--- config.mk ---
export PLATFORM = ihp-sg13g2
export DESIGN_NAME = shifter8_seq
export DESIGN_NICKNAME = d
export VERILOG_FILES = /design/src/rtl/shifter8_seq.sv
export SDC_FILE = /design/constraint.sdc
export NUM_CORES = 1
export LEC_CHECK = 0
export BUFFER_PORTS_ARGS = -buffer_cell sg13g2_buf_4
export CORE_MARGIN = 24
export CORE_UTILIZATION = 45
export DETAILED_ROUTE_END_ITERATION = 12
export PLACE_DENSITY = 0.83
export SKIP_CTS_REPAIR_TIMING = 1
export SLEW_MARGIN = 15
export SYNTH_ARGS = -nofsm -noshare
export SYNTH_HDL_FRONTEND = slang
export SYNTH_SLANG_ARGS = --single-unit
--- constraint.sdc ---
create_clock -name clk -period 1 [get_ports clk]
set_clock_uncertainty 0.05 [all_clocks]
set_input_delay 0.2 -clock clk [delete_from_list [all_inputs] [get_ports clk]]
set_output_delay 0.2 -clock clk [all_outputs]
set_load 0.02 [all_outputs]
--- src/rtl/shifter8_seq.sv ---
// shifter8_seq: multi-cycle shift unit that shifts a loaded operand by one bit
// per clock. It generates the shared 2-bit select for the per-bit 4:1 mux row
// and registers the row output back into the operand each SHIFT cycle.
//
// Ports:
//   clk    in   rising-edge clock
//   reset  in   synchronous active-high reset (highest priority)
//   start  in   request pulse, sampled only in IDLE
//   op     in   [1:0] 00 hold, 01 LSL, 10 LSR, 11 ASR
//   amt    in   [AMT_W-1:0] shift count
//   d_in   in   [WIDTH-1:0] operand, captured with start
//   q      out  [WIDTH-1:0] operand register / result
//   busy   out  high whenever not IDLE
//   done   out  one-cycle pulse, result valid on q
//
// state  | meaning
// IDLE   | waiting for start, q holds last result
// SHIFT  | one shift per edge until the count runs out
// DONE   | result valid, done pulse, back to IDLE next edge
module shifter8_seq #(
    parameter int WIDTH = 8,
    parameter int AMT_W = 3
) (
    input  logic             clk,
    input  logic             reset,
    input  logic             start,
    input  logic [1:0]       op,
    input  logic [AMT_W-1:0] amt,
    input  logic [WIDTH-1:0] d_in,
    output logic [WIDTH-1:0] q,
    output logic             busy,
    output logic             done
);

    typedef enum logic [1:0] {
        ST_IDLE  = 2'd0,
        ST_SHIFT = 2'd1,
        ST_DONE  = 2'd2
    } state_t;

    localparam logic [AMT_W-1:0] CNT_ONE = AMT_W'(1);

    state_t           state_q, state_d;
    logic [WIDTH-1:0] q_q, q_d;
    logic [AMT_W-1:0] cnt_q, cnt_d;
    logic [1:0]       op_q, op_d;

    logic [WIDTH-1:0] lsl_v, lsr_v, asr_v, row_y;

    // Per-bit mux inputs, expressed as whole vectors so the edge bits need no
    // out-of-range indexing: d1 = q[i-1] (0 at bit 0), d2 = q[i+1] (0 at MSB),
    // d3 = q[i+1] (sign at MSB).
    assign lsl_v = {q_q[WIDTH-2:0], 1'b0};
    assign lsr_v = {1'b0, q_q[WIDTH-1:1]};
    assign asr_v = {q_q[WIDTH-1], q_q[WIDTH-1:1]};

    // The mx4 row: WIDTH 4:1 muxes sharing the latched select op_q.
    always_comb begin
        row_y = q_q;
        case (op_q)
            2'b00: row_y = q_q;
            2'b01: row_y = lsl_v;
            2'b10: row_y = lsr_v;
            2'b11: row_y = asr_v;
            default: row_y = q_q;
        endcase
    end

    always_comb begin
        state_d = state_q;
        q_d     = q_q;
        cnt_d   = cnt_q;
        op_d    = op_q;
        case (state_q)
            ST_IDLE: begin
                if (start) begin
                    q_d   = d_in;
                    cnt_d = amt;
                    op_d  = op;
                    // Nothing to shift: skip straight to the done pulse.
                    if ((amt == '0) || (op == 2'b00)) begin
                        state_d = ST_DONE;
                    end else begin
                        state_d = ST_SHIFT;
                    end
                end
            end
            ST_SHIFT: begin
                q_d   = row_y;
                cnt_d = cnt_q - CNT_ONE;
                if (cnt_q == CNT_ONE) begin
                    state_d = ST_DONE;
                end
            end
            ST_DONE: begin
                state_d = ST_IDLE;
            end
            default: begin
                state_d = ST_IDLE;
            end
        endcase
    end

    always_ff @(posedge clk) begin
        if (reset) begin
            state_q <= ST_IDLE;
            q_q     <= '0;
            cnt_q   <= '0;
            op_q    <= 2'b00;
        end else begin
            state_q <= state_d;
            q_q     <= q_d;
            cnt_q   <= cnt_d;
            op_q    <= op_d;
        end
    end

    assign q    = q_q;
    assign busy = (state_q != ST_IDLE);
    assign done = (state_q == ST_DONE);

endmodule

# Word-level counts from Yosys, hierarchy flattened
# Cells that the tools add are included.
[classes]
add_sub_neg = 1
n_eq_ne = 10
mux = 9
n_reduce_logical = 12
[op_table]
columns = ["operator", "count"]
rows = [
  ["$pmux W8 S3", 1],
  ["$pmux W8 S2", 1],
  ["$mux W8", 1],
  ["$ne A2 B2 Y1 const B", 4],
  ["$eq A2 B2 Y1 const B", 3],
  ["$logic_not A2 Y1", 3],
  ["$mux W2", 3],
  ["$pmux W3 S2", 1],
  ["$reduce_and A2 Y1", 3],
  ["$eq A2 B1 Y1 const B", 2],
  ["$pmux W2 S2", 1],
  ["$reduce_and A4 Y1", 1],
  ["$reduce_bool A2 Y1", 2],
  ["$eq A3 B1 Y1 const B", 1],
  ["$logic_not A3 Y1", 1],
  ["$mux W3", 1],
  ["$reduce_and A3 Y1", 1],
  ["$sub A3 B1 Y3 const B", 1],
  ["$logic_or A1 B1 Y1", 1],
]
[totals]
ff_bits = 15
input_bits = 16
out_inout_bits = 10

# Depth between registers and ports, before layout
# Gate-level depths: netlist of the first run.
[logic_depth]
word_depth = 5
mapped_depth = 6

# Worst setup path before layout of the first run
# No wires, ideal clock.
[synth_path]
path_type = "register to register"
from = "register state_q[0]"
to = "register q_q[1] (netlist: q[1])"
setup_time_ns = 0.128
t_arrival_ns = 0.909
path_slack_ns = -0.087
stages_incl_launch_ff = 7
synth_period_minus_slack_ns = 1.087
path_cell_list = "dfrbpq_1 -> buf_16 -> nor2b_1 -> a221oi_1 -> buf_2 -> nand3_1 -> o21ai_1"
[synth_between]
elab_chain_cells = 3
elab_cells_between_ends = 7
cone_classes = "eq/ne: 3; mux: 1; reduce/logical: 3"
[synth_rtl]
columns = ["element", "line_no", "text"]
rows = [
  ["start: declaration", "43", "state_t state_q, state_d;"],
  ["start signal: assignment", "111", "state_q <= state_d;"],
  ["$eq A2 B1 Y1 or $logic_not A2 Y1 (tied branches)", "74", "case (state_q)"],
  ["$ne A2 B2 Y1 (no line) or $reduce_bool A2 Y1 (tied branches)", "-", ""],
  ["$reduce_and A3 Y1 (no line)", "-", ""],
  ["end signal: assignment", "112", "q_q <= q_d;"],
  ["end: declaration", "44", "logic [WIDTH-1:0] q_q, q_d;"],
]
# Parallel ways exist; a longest one is shown, timed or not.
# A chain may end at the register's enable or synchronous reset.

# Final worst setup path of the first run
[layout_path]
from = "register state_q[0]"
to = "output busy"
[layout_between]
elab_chain_cells = 1
[layout_rtl]
columns = ["element", "line_no", "text"]
rows = [
  ["$reduce_bool A2 Y1", "119", "assign busy = (state_q != ST_IDLE);"],
  ["end: declaration", "31", "output logic busy,"],
]
# No other way between the ends.

==> flow_summary.toml, run 1 <==
[outcome]
status = "complete, but fails checks"
violations = "negative setup slack"

[route]
drt_iter0_markers = 90
dr_wl_metal3_mm = 1.63
vias_per_cell = 5.68
wire_per_inst_um = 21.1
num_vias = 1022
drc = 0
drtPass1Iterations = 4
wl_metal2_mm = 2.04
wl_mm = 3.80
dr.max_layer_used = "Metal4"
drtAntennaViolNets = 0
wl_metal4_um = 132

[timing]
setup-tns-final_ns = -0.186
slew_violations = 0
setup_ws_ns = -0.0480
drv_fanout = 0
min_period_ns = 1.05
finalCritPeriodShare = 1.05
fmax_mhz = 954
tightest_slew_ns = 0.159
maxSlewHeadroom = 0.937
setup_viol = 7
rsz0062_at_grt = "yes"
finalHoldViolCount = 0

[critical_path]
worstPathArrival_ns = 0.80
rrSetupSlack_ns = -0.04
path_class = "reg -> out"
startpoint_type = "flop"
r2r_cells = 6
regToRegStartpoint = "state_q[0]$_SDFFE_PP0P_"
worstPathRequired_ns = 0.75
crit_fanout = 4
end_kind = "output pin"
r2r-end = "q[3]$_SDFFE_PP0P_"

[clock_tree]
cts.sinks = 15
cts_buffers = 5
clockRootBuffer = "buf_2"
htree_num_levels = 2
cts_max_path_buffers = 2
cts_tree = "built"
insertion_delay_ns = 0.20
path_clk_slew_ns = 0.07

[power_and_ir_drop]
peakVddDrop_v = 0.00306
p_leak_nw = 86.3
p_total_mw = 1.61
pwr_density_cell_nw_per_um2 = 663

[final_layout]
multi_input_comb_area_um2 = 909
fillers = 171
antennaDiodeCount = 0
synthToLayoutAreaGrowth_pct = 36.5
layout.nets = 195
seqCellArea_um2 = 740
final_cells = 180
drive_above_1_share = 0.256
utilization = 0.686

[floorplan]
design.portCount = 26
die_y_um = 111
die-area_um2 = 12300
core_area_um2 = 3540
start_util = 0.503
std_cell_rows = 15
nWellTaps = 0
die_w_um = 111

[synth]
netlist_area_um2 = 1780
yosysTopAreaCellShare = 0.413
ys.flop_type = "dfrbpq_1"
yosysUniqueCellTypes = 24
synth_warnings = 1
yosysMostFrequentCell = "dfrbpq_1"
syn_avg_cell_area_um2 = 14.8
synth_cells = 120
ys_seq_elements = 15
synth_area_leaders = "dfrbpq_1, o21ai_1, mux2_1"
yosysSeqAreaShare = 0.413
synthTopCellsByCount = "dfrbpq_1, o21ai_1, nor2_1"
yosysTopAreaCell = "dfrbpq_1"

[run]
cap_violations = 0

[global_routing]
grt_pass1_vias = 999
grt_pass1_wl_mm = 5.88
grt_max_degree = 9
antenna_found_initial = 0
grt_usage = 0.0440
grt.overflow.total = 0

[hold_path]
hold_start = "reset"
min_to = "cnt_q[2]$_SDFFE_PP0P_"
worstHoldPathType = "in -> reg"
hold_path_depth = 2

[placement]
io_buffer_count = 25
place_congestion = 0.501
place_inst = 168
dp_slack_ns = -0.0405
dp_hpwl_mm = 3.01
-- power breakdown --
part	switching [mW]	total (mW)	internal [mW]
logic	0.180	0.395	0.215
registers	0.0444	0.939	0.895
clock network	0.151	0.275	0.124
-- worst max-delay path, cell delays in order (launching register included) --
cell,delay (ns)
dfrbpq_2,0.22
buf_1,0.12
nor2_2,0.06
buf_2,0.08
inv_1,0.04
buf_4,0.10
-- per-layer routing --
| metal | GRT usage | vias to the layer above |
|---|---|---|
| Metal3 | 0.0713 | 29 |
| Metal2 | 0.109 | 466 |
| Metal4 | 0 | 0 |
| Metal1 | - | 527 |
| Metal5 | 0 | - |
-- worst max-delay path by stage --
stage | start | end | slack, ns | cells past startpoint
2_1_floorplan | state_q[0]$_SDFFE_PP0P_ | q[1]$_SDFFE_PP0P_ | -0.07 | 6
3_3_place_gp | start | q[4]$_SDFFE_PP0P_ | -0.003 | 7
3_5_place_dp | start | q[5]$_SDFFE_PP0P_ | -0.04 | 7
4_1_cts | state_q[1]$_SDFFE_PP0P_ | busy | -0.11 | 5
5_1_grt | state_q[0]$_SDFFE_PP0P_ | q[5]$_SDFFE_PP0P_ | -0.14 | 6
6_report | state_q[0]$_SDFFE_PP0P_ | busy | -0.05 | 5
-- registers in the layout (all words and copies together), names as in the netlist --
name and cells:
op_q 2, state_q 2, cnt_q 3, q 8
-- layout by cell type, fill, tap and decap left out, drive strengths merged --
| master | netlist | layout |
|---|---|---|
| a21oi | 9 | 9 |
| a221oi | 2 | 2 |
| a22oi | 2 | 2 |
| and2 | 3 | 3 |
| and3 | 1 | 1 |
| buf | 7 | 52 |
| dfrbpq | 15 | 15 |
| inv | 7 | 8 |
| mux2 | 6 | 6 |
| nand2 | 4 | 4 |
| nand2b | 11 | 11 |
| nand3 | 9 | 9 |
| nand3b | 7 | 7 |
| nor2 | 13 | 13 |
| nor2b | 3 | 3 |
| nor3 | 4 | 4 |
| nor4 | 1 | 1 |
| o21ai | 14 | 14 |
| or3 | 1 | 1 |
| tiehi | 1 | 15 |
-- cells by family (layout without fill, tap and decap cells) --
kind of cell,count (synthesis),in the layout,synth area share
muxes,6,6,0.0612
other,1,15,0.00408
AOI/OAI and AO/OA,27,27,0.146
and+or+nand+nor,57,57,0.293
buffers and inverters,14,60,0.0827
DFF,15,15,0.413
-- stage by stage --
| stage | hold slack, ns | instance area [um^2] |
|---|---|---|
| global route | 0.0843 | 2430 |
| global placement | 0.249 | 2280 |
| floorplan | 0.203 | 1880 |
| detailed placement | 0.244 | 2280 |
| finish | 0.103 | 2430 |
| CTS | 0.0965 | 2340 |
-- cell type report --
class	count	share of cell area
Sequential cell	15	0.305
Clock inverter	1	0.00224
Tie cell	15	0.0448
Timing Repair Buffer	45	0.232
Inverter	7	0.0172
Clock buffer	7	0.0247
Multi-Input combinational cell	90	0.374
Power figures use the tool's default switching activity.
==> run 2: changes to the inputs <==
--- a/config.mk
+++ b/config.mk
@@ -5,6 +5,7 @@
 export SDC_FILE = /design/constraint.sdc
 export NUM_CORES = 1
 export LEC_CHECK = 0
+export ABC_AREA = 1
 export BUFFER_PORTS_ARGS = -buffer_cell sg13g2_buf_4
 export CORE_MARGIN = 24
 export CORE_UTILIZATION = 45
==> run 2 against run 1 <==
  * The run now ends clean
  * First-iteration DRC count up 43%
  * Wire length up 6.1%
  * Setup slack better by 0.12 ns
  * Combinational power down 5.3%
  * Global-route usage up 0.49 points
  * Cell area down 2.7%
  * Critical endpoint is now q[6]$_SDFFE_PP0P_
  * Largest cell class unchanged
  * Largest power group unchanged
==> flow_summary.toml, run 2 <==
[outcome]
status = "completed"

[clock_tree]
path_clk_slew_ns = 0.05
insertion_delay_ns = 0.20
htree_num_levels = 2
cts_buffers = 5
cts_max_path_buffers = 2
clockRootBuffer = "buf_2"
cts_tree = "built"
cts.sinks = 15

[placement]
dpl_cell_area_um2 = 2250
io_buffer_count = 25
dp_slack_ns = 0.00274
place_congestion = 0.492
dp_hpwl_mm = 3.12

[global_routing]
use_metal3 = 0.0654
grt_use_metal4 = 0
grtUsagemetal2 = 0.139
grt_usage = 0.0489
grt_max_degree = 9
grt_pass1_vias = 1014
grt.overflow.total = 0
grt_pass1_wl_mm = 6.49
antenna_found_initial = 0
busiest_layer = "Metal2"

[floorplan]
start_util = 0.495
std_cell_rows = 15
nWellTaps = 0
die_y_um = 110
die-area_um2 = 12200
core_area_um2 = 3540
design.portCount = 26
die_w_um = 110

[synth]
yosysTopAreaCellShare = 0.419
yosysSeqAreaShare = 0.419
syn_avg_cell_area_um2 = 12.7
synth_cells = 138
ys_seq_elements = 15
netlist_area_um2 = 1750
yosysUniqueCellTypes = 23
synth_warnings = 1
yosysMostFrequentCell = "nor2_1"
yosysTopAreaCell = "dfrbpq_1"
synthTopCellsByCount = "nor2_1, nand2_1, o21ai_1"
synth_area_leaders = "dfrbpq_1, nor2_1, o21ai_1"
ys.flop_type = "dfrbpq_1"

[critical_path]
end_kind = "flop"
rrSetupSlack_ns = 0.08
slowest_stage = "dfrbpq_2"
worstPathRequired_ns = 1.03
cp_num_buf_inv = 3
r2r_cells = 7
crit_path_end = "q[6]$_SDFFE_PP0P_"
r2r-end = "q[6]$_SDFFE_PP0P_"
critPathTopFamily = "buffers and inverters"
regToRegStartpoint = "state_q[0]$_SDFFE_PP0P_"
crit_fanout = 8
path_class = "reg -> reg"
critPathLaunch = "state_q[0]$_SDFFE_PP0P_"
max_stage_delay_ns = 0.24
cp.depth = 7
startpoint_type = "flop"
worstPathArrival_ns = 0.95
crit_path_cell_trace = "inv_4 -> nor2_2 -> buf_2 -> buf_2 -> o21ai_1 -> nor2_2 -> nor2_1"

[route]
num_vias = 1029
vias_per_cell = 5.33
drt_iter0_markers = 129
wl_metal2_mm = 2.38
wire_per_inst_um = 20.9
drc = 0
drtPass1Iterations = 4
wl_metal4_um = 199
drtAntennaViolNets = 0
dr_wl_metal3_mm = 1.45
wl_mm = 4.04

[timing]
maxSlewHeadroom = 0.925
drv_fanout = 0
finalCritPeriodShare = 0.924
finalHoldViolCount = 0
min_period_ns = 0.924
setup-tns-final_ns = 0
whs_ns = 0.0855
slew_violations = 0
fmax_mhz = 1080
tightest_slew_ns = 0.189
setup_ws_ns = 0.0756
setup_viol = 0

[run]
cap_violations = 0

[power_and_ir_drop]
pwr_density_cell_nw_per_um2 = 665
p_total_mw = 1.57
p_leak_nw = 86.7
peakVddDrop_v = 0.00624

[final_layout]
largest_register_ffs = 8
seqCellArea_um2 = 742
fillers = 188
antennaDiodeCount = 0
fin_area_um2 = 2360
synthToLayoutAreaGrowth_pct = 34.8
final_common_cell = "nor2_1"
layout.nets = 210
final_cell_mix = "nor2_1, buf_4, o21ai_1"
multi_input_comb_area_um2 = 855
drive_above_1_share = 0.264

[hold_path]
worstHoldPathType = "in -> reg"
-- run 2: changes by cell type in the layout (fill, tap and decap cells not counted), sizes merged, moves of 4 or more --
cell	before	now
nor2	13	36
nor3	4	9
nand3b	7	1
nand2b	11	1
nand3	9	4
inv	8	18
buf	52	44
o21ai	14	18
mux2	6	0
nand2	4	20
-- run 2: cell type report --
type,instances,share of cell area
repair buffers,39,0.208
inverters,17,0.0484
multi-input cells,101,0.362
clock buffers,5,0.0192
tie cells,15,0.0461
flip-flops and latches,15,0.314
clock inverters,1,0.00230
-- run 2: where the power goes --
part           internal, mW  switching [mW]
combinational         0.176           0.198
sequential            0.897          0.0476
clock                 0.102           0.150
total                  1.17           0.396
-- run 2: how the worst min path moves through the flow --
stage / cells after the start / startpoint / end
floorplan: 1 / reset / cnt_q[1]$_SDFFE_PP0P_
global placement: 2 / cnt_q[1]$_SDFFE_PP0P_ / cnt_q[1]$_SDFFE_PP0P_
detailed placement: 2 / cnt_q[1]$_SDFFE_PP0P_ / cnt_q[1]$_SDFFE_PP0P_
CTS: 2 / reset / cnt_q[1]$_SDFFE_PP0P_
global route: 2 / reset / cnt_q[2]$_SDFFE_PP0P_
finish: 2 / reset / cnt_q[2]$_SDFFE_PP0P_
-- run 2: stage by stage --
| stage | std cells | util |
|---|---|---|
| final | 193 | 0.668 |
| after global routing | 193 | 0.668 |
| after CTS | 187 | 0.651 |
| after detailed placement | 181 | 0.636 |
| after global placement | 181 | 0.636 |
| after floorplan | 152 | - |
-- run 2: per-layer routing --
layer | part of all wire | vias to the layer above
Metal5 | 0 | -
Metal4 | 0.049 | 0
Metal3 | 0.36 | 47
Metal2 | 0.59 | 436
Metal1 | - | 546
-- run 2: worst reg2reg max path: cells and delay by family (launching register included) --
family                 cells  stage delay (ns)
buffers and inverters      3             0.30
AOI/OAI and AO/OA          1             0.08
DFF                        1             0.24
and+or+nand+nor            3             0.14
-- run 2: logic make-up after synthesis --
| kind of cell | Yosys count | synth area share |
|---|---|---|
| compound gates | 25 | 0.130 |
| xor+xnor | 1 | 0.00828 |
| buf+inv | 21 | 0.0911 |
| flops | 15 | 0.419 |
| other cells | 1 | 0.00414 |
| simple gates | 75 | 0.347 |
==> run 3: changes to the inputs <==
--- a/config.mk
+++ b/config.mk
@@ -10,7 +10,7 @@
 export CORE_MARGIN = 24
 export CORE_UTILIZATION = 45
 export DETAILED_ROUTE_END_ITERATION = 12
-export PLACE_DENSITY = 0.83
+export PLACE_DENSITY = 0.72
 export SKIP_CTS_REPAIR_TIMING = 1
 export SLEW_MARGIN = 15
 export SYNTH_ARGS = -nofsm -noshare
==> run 3 against run 2 <==
  * Combinational power is 5.3% higher
  * Power grew 0.27%
  * Critical path depth shrank 1
  * Via count is 1.1% higher
  * Hold slack better by 0.018 ns
  * Die area did not move
  * Cell area is 1.8% higher
  * Core utilization increased by 1.2 points
  * Sequential share of layout area down 0.62 points
  * Wire length down 3.4%
  * Flip-flop and latch count stayed put
  * Final cell count increased by 1.6%
  * Highest routed layer unchanged
==> flow_summary.toml, run 3 (synthesis results as in run 2) <==
[route]
drt_iter0_markers = 65
drc = 0
num_vias = 1040
wl_metal2_mm = 2.15
wl_metal4_um = 252
wire_per_inst_um = 19.9
drtPass1Iterations = 4
dr_wl_metal3_mm = 1.50
drtAntennaViolNets = 0
dr.max_layer_used = "Metal4"
vias_per_cell = 5.31
wl_mm = 3.90

[global_routing]
grt_pass1_vias = 1022
antenna_found_initial = 0
grt_max_degree = 9
grt.overflow.total = 0
grt_pass1_wl_mm = 6.29
grt_usage = 0.0475

[critical_path]
worstPathRequired_ns = 1.03
rrSetupSlack_ns = 0.05
path_common_cell = "nor2_1"
r2r-end = "q[7]$_SDFFE_PP0P_"
crit_path_cell_trace = "buf_1 -> nor3_1 -> nor2_1 -> nor2_1 -> nand2_1 -> nor2b_1"
crit_fanout = 5
worstPathArrival_ns = 0.98
path_class = "reg -> reg"
end_kind = "flop"
r2r_cells = 6
slowest_stage = "dfrbpq_2"
max_stage_delay_ns = 0.22
regToRegStartpoint = "state_q[0]$_SDFFE_PP0P_"
startpoint_type = "flop"

[placement]
dpl_cell_area_um2 = 2270
io_buffer_count = 25
dp_hpwl_mm = 3.12
dp_slack_ns = 0.0171
place_congestion = 0.501
place_inst = 182

[timing]
finalHoldViolCount = 0
slew_violations = 0
setup_viol = 0
finalCritPeriodShare = 0.954
setup_ws_ns = 0.0460
drv_fanout = 0
rsz0062_at_grt = "yes"
whs_ns = 0.104
fmax_mhz = 1050
tightest_slew_ns = 0.199
maxSlewHeadroom = 0.921
min_period_ns = 0.954

[floorplan]
die-area_um2 = 12200
start_util = 0.495
design.portCount = 26
die_y_um = 110
nWellTaps = 0
std_cell_rows = 15
core_area_um2 = 3540
die_w_um = 110

[clock_tree]
cts_buffers = 5
insertion_delay_ns = 0.18
cts_tree = "built"
clockRootBuffer = "buf_2"
cts.sinks = 15
path_clk_slew_ns = 0.05
cts_max_path_buffers = 2
htree_num_levels = 2

[final_layout]
final_cell_mix = "nor2_1, buf_4, o21ai_1"
drive_above_1_share = 0.255
antennaDiodeCount = 0
largest_register_ffs = 8
final_cells = 196
final_common_cell = "nor2_1"
utilization = 0.679
fin_area_um2 = 2400
layout.nets = 213
fillers = 199
synthToLayoutAreaGrowth_pct = 37.2

[hold_path]
hold_path_depth = 2
worstHoldPathType = "in -> reg"
hold_start = "reset"
min_to = "cnt_q[2]$_SDFFE_PP0P_"

[power_and_ir_drop]
p_leak_nw = 83.7
peakVddDrop_v = 0.00479
pwr_density_cell_nw_per_um2 = 655

[outcome]
status = "completed"

[run]
cap_violations = 0
run 3: worst max-delay path: cells and delay by family, from the launching register on:
family                 cells  cell delay [ns]
AND/OR/NAND/NOR            5             0.48
buffers and inverters      1             0.09
flip-flops                 1             0.22
run 3: per-stage QoR:
| step | power [mW] | TNS (ns) |
|---|---|---|
| final | 1.58 | 0 |
| after global routing | 1.67 | -0.0697 |
| after CTS | 1.56 | -0.00879 |
| after detailed placement | 1.32 | 0 |
| after global placement | 1.31 | 0 |
| after floorplan | 1.15 | 0 |
run 3: cell type report:
class / instances / area, um^2 / area share
Clock inverter: 1 / 5.44 / 0.00226
Clock buffer: 5 / 45.4 / 0.0189
Sequential cell: 15 / 740 / 0.308
Multi-Input combinational cell: 101 / 858 / 0.357
Inverter: 17 / 114 / 0.0475
Tie cell: 15 / 109 / 0.0453
Timing Repair Buffer: 42 / 532 / 0.221
run 3: worst max path at each step:
stage,start,to,slack (ns),depth (start not counted)
2_1_floorplan,state_q[1]$_SDFFE_PP0P_,q[0]$_SDFFE_PP0P_,0.07,6
3_3_place_gp,state_q[0]$_SDFFE_PP0P_,q[7]$_SDFFE_PP0P_,0.03,6
3_5_place_dp,state_q[0]$_SDFFE_PP0P_,q[3]$_SDFFE_PP0P_,0.02,5
4_1_cts,state_q[0]$_SDFFE_PP0P_,q[3]$_SDFFE_PP0P_,-0.008,5
5_1_grt,state_q[0]$_SDFFE_PP0P_,q[7]$_SDFFE_PP0P_,-0.03,6
6_report,state_q[0]$_SDFFE_PP0P_,q[7]$_SDFFE_PP0P_,0.05,6
run 3: power breakdown:
part	internal [mW]	switching, mW
Clock	0.102	0.139
Combinational	0.189	0.205
Sequential	0.896	0.0432
Total	1.19	0.388
run 3: metal layers:
metal,track usage,vias up
Metal5,0,-
Metal4,0.00308,0
Metal3,0.0648,50
Metal2,0.131,437
Metal1,-,553
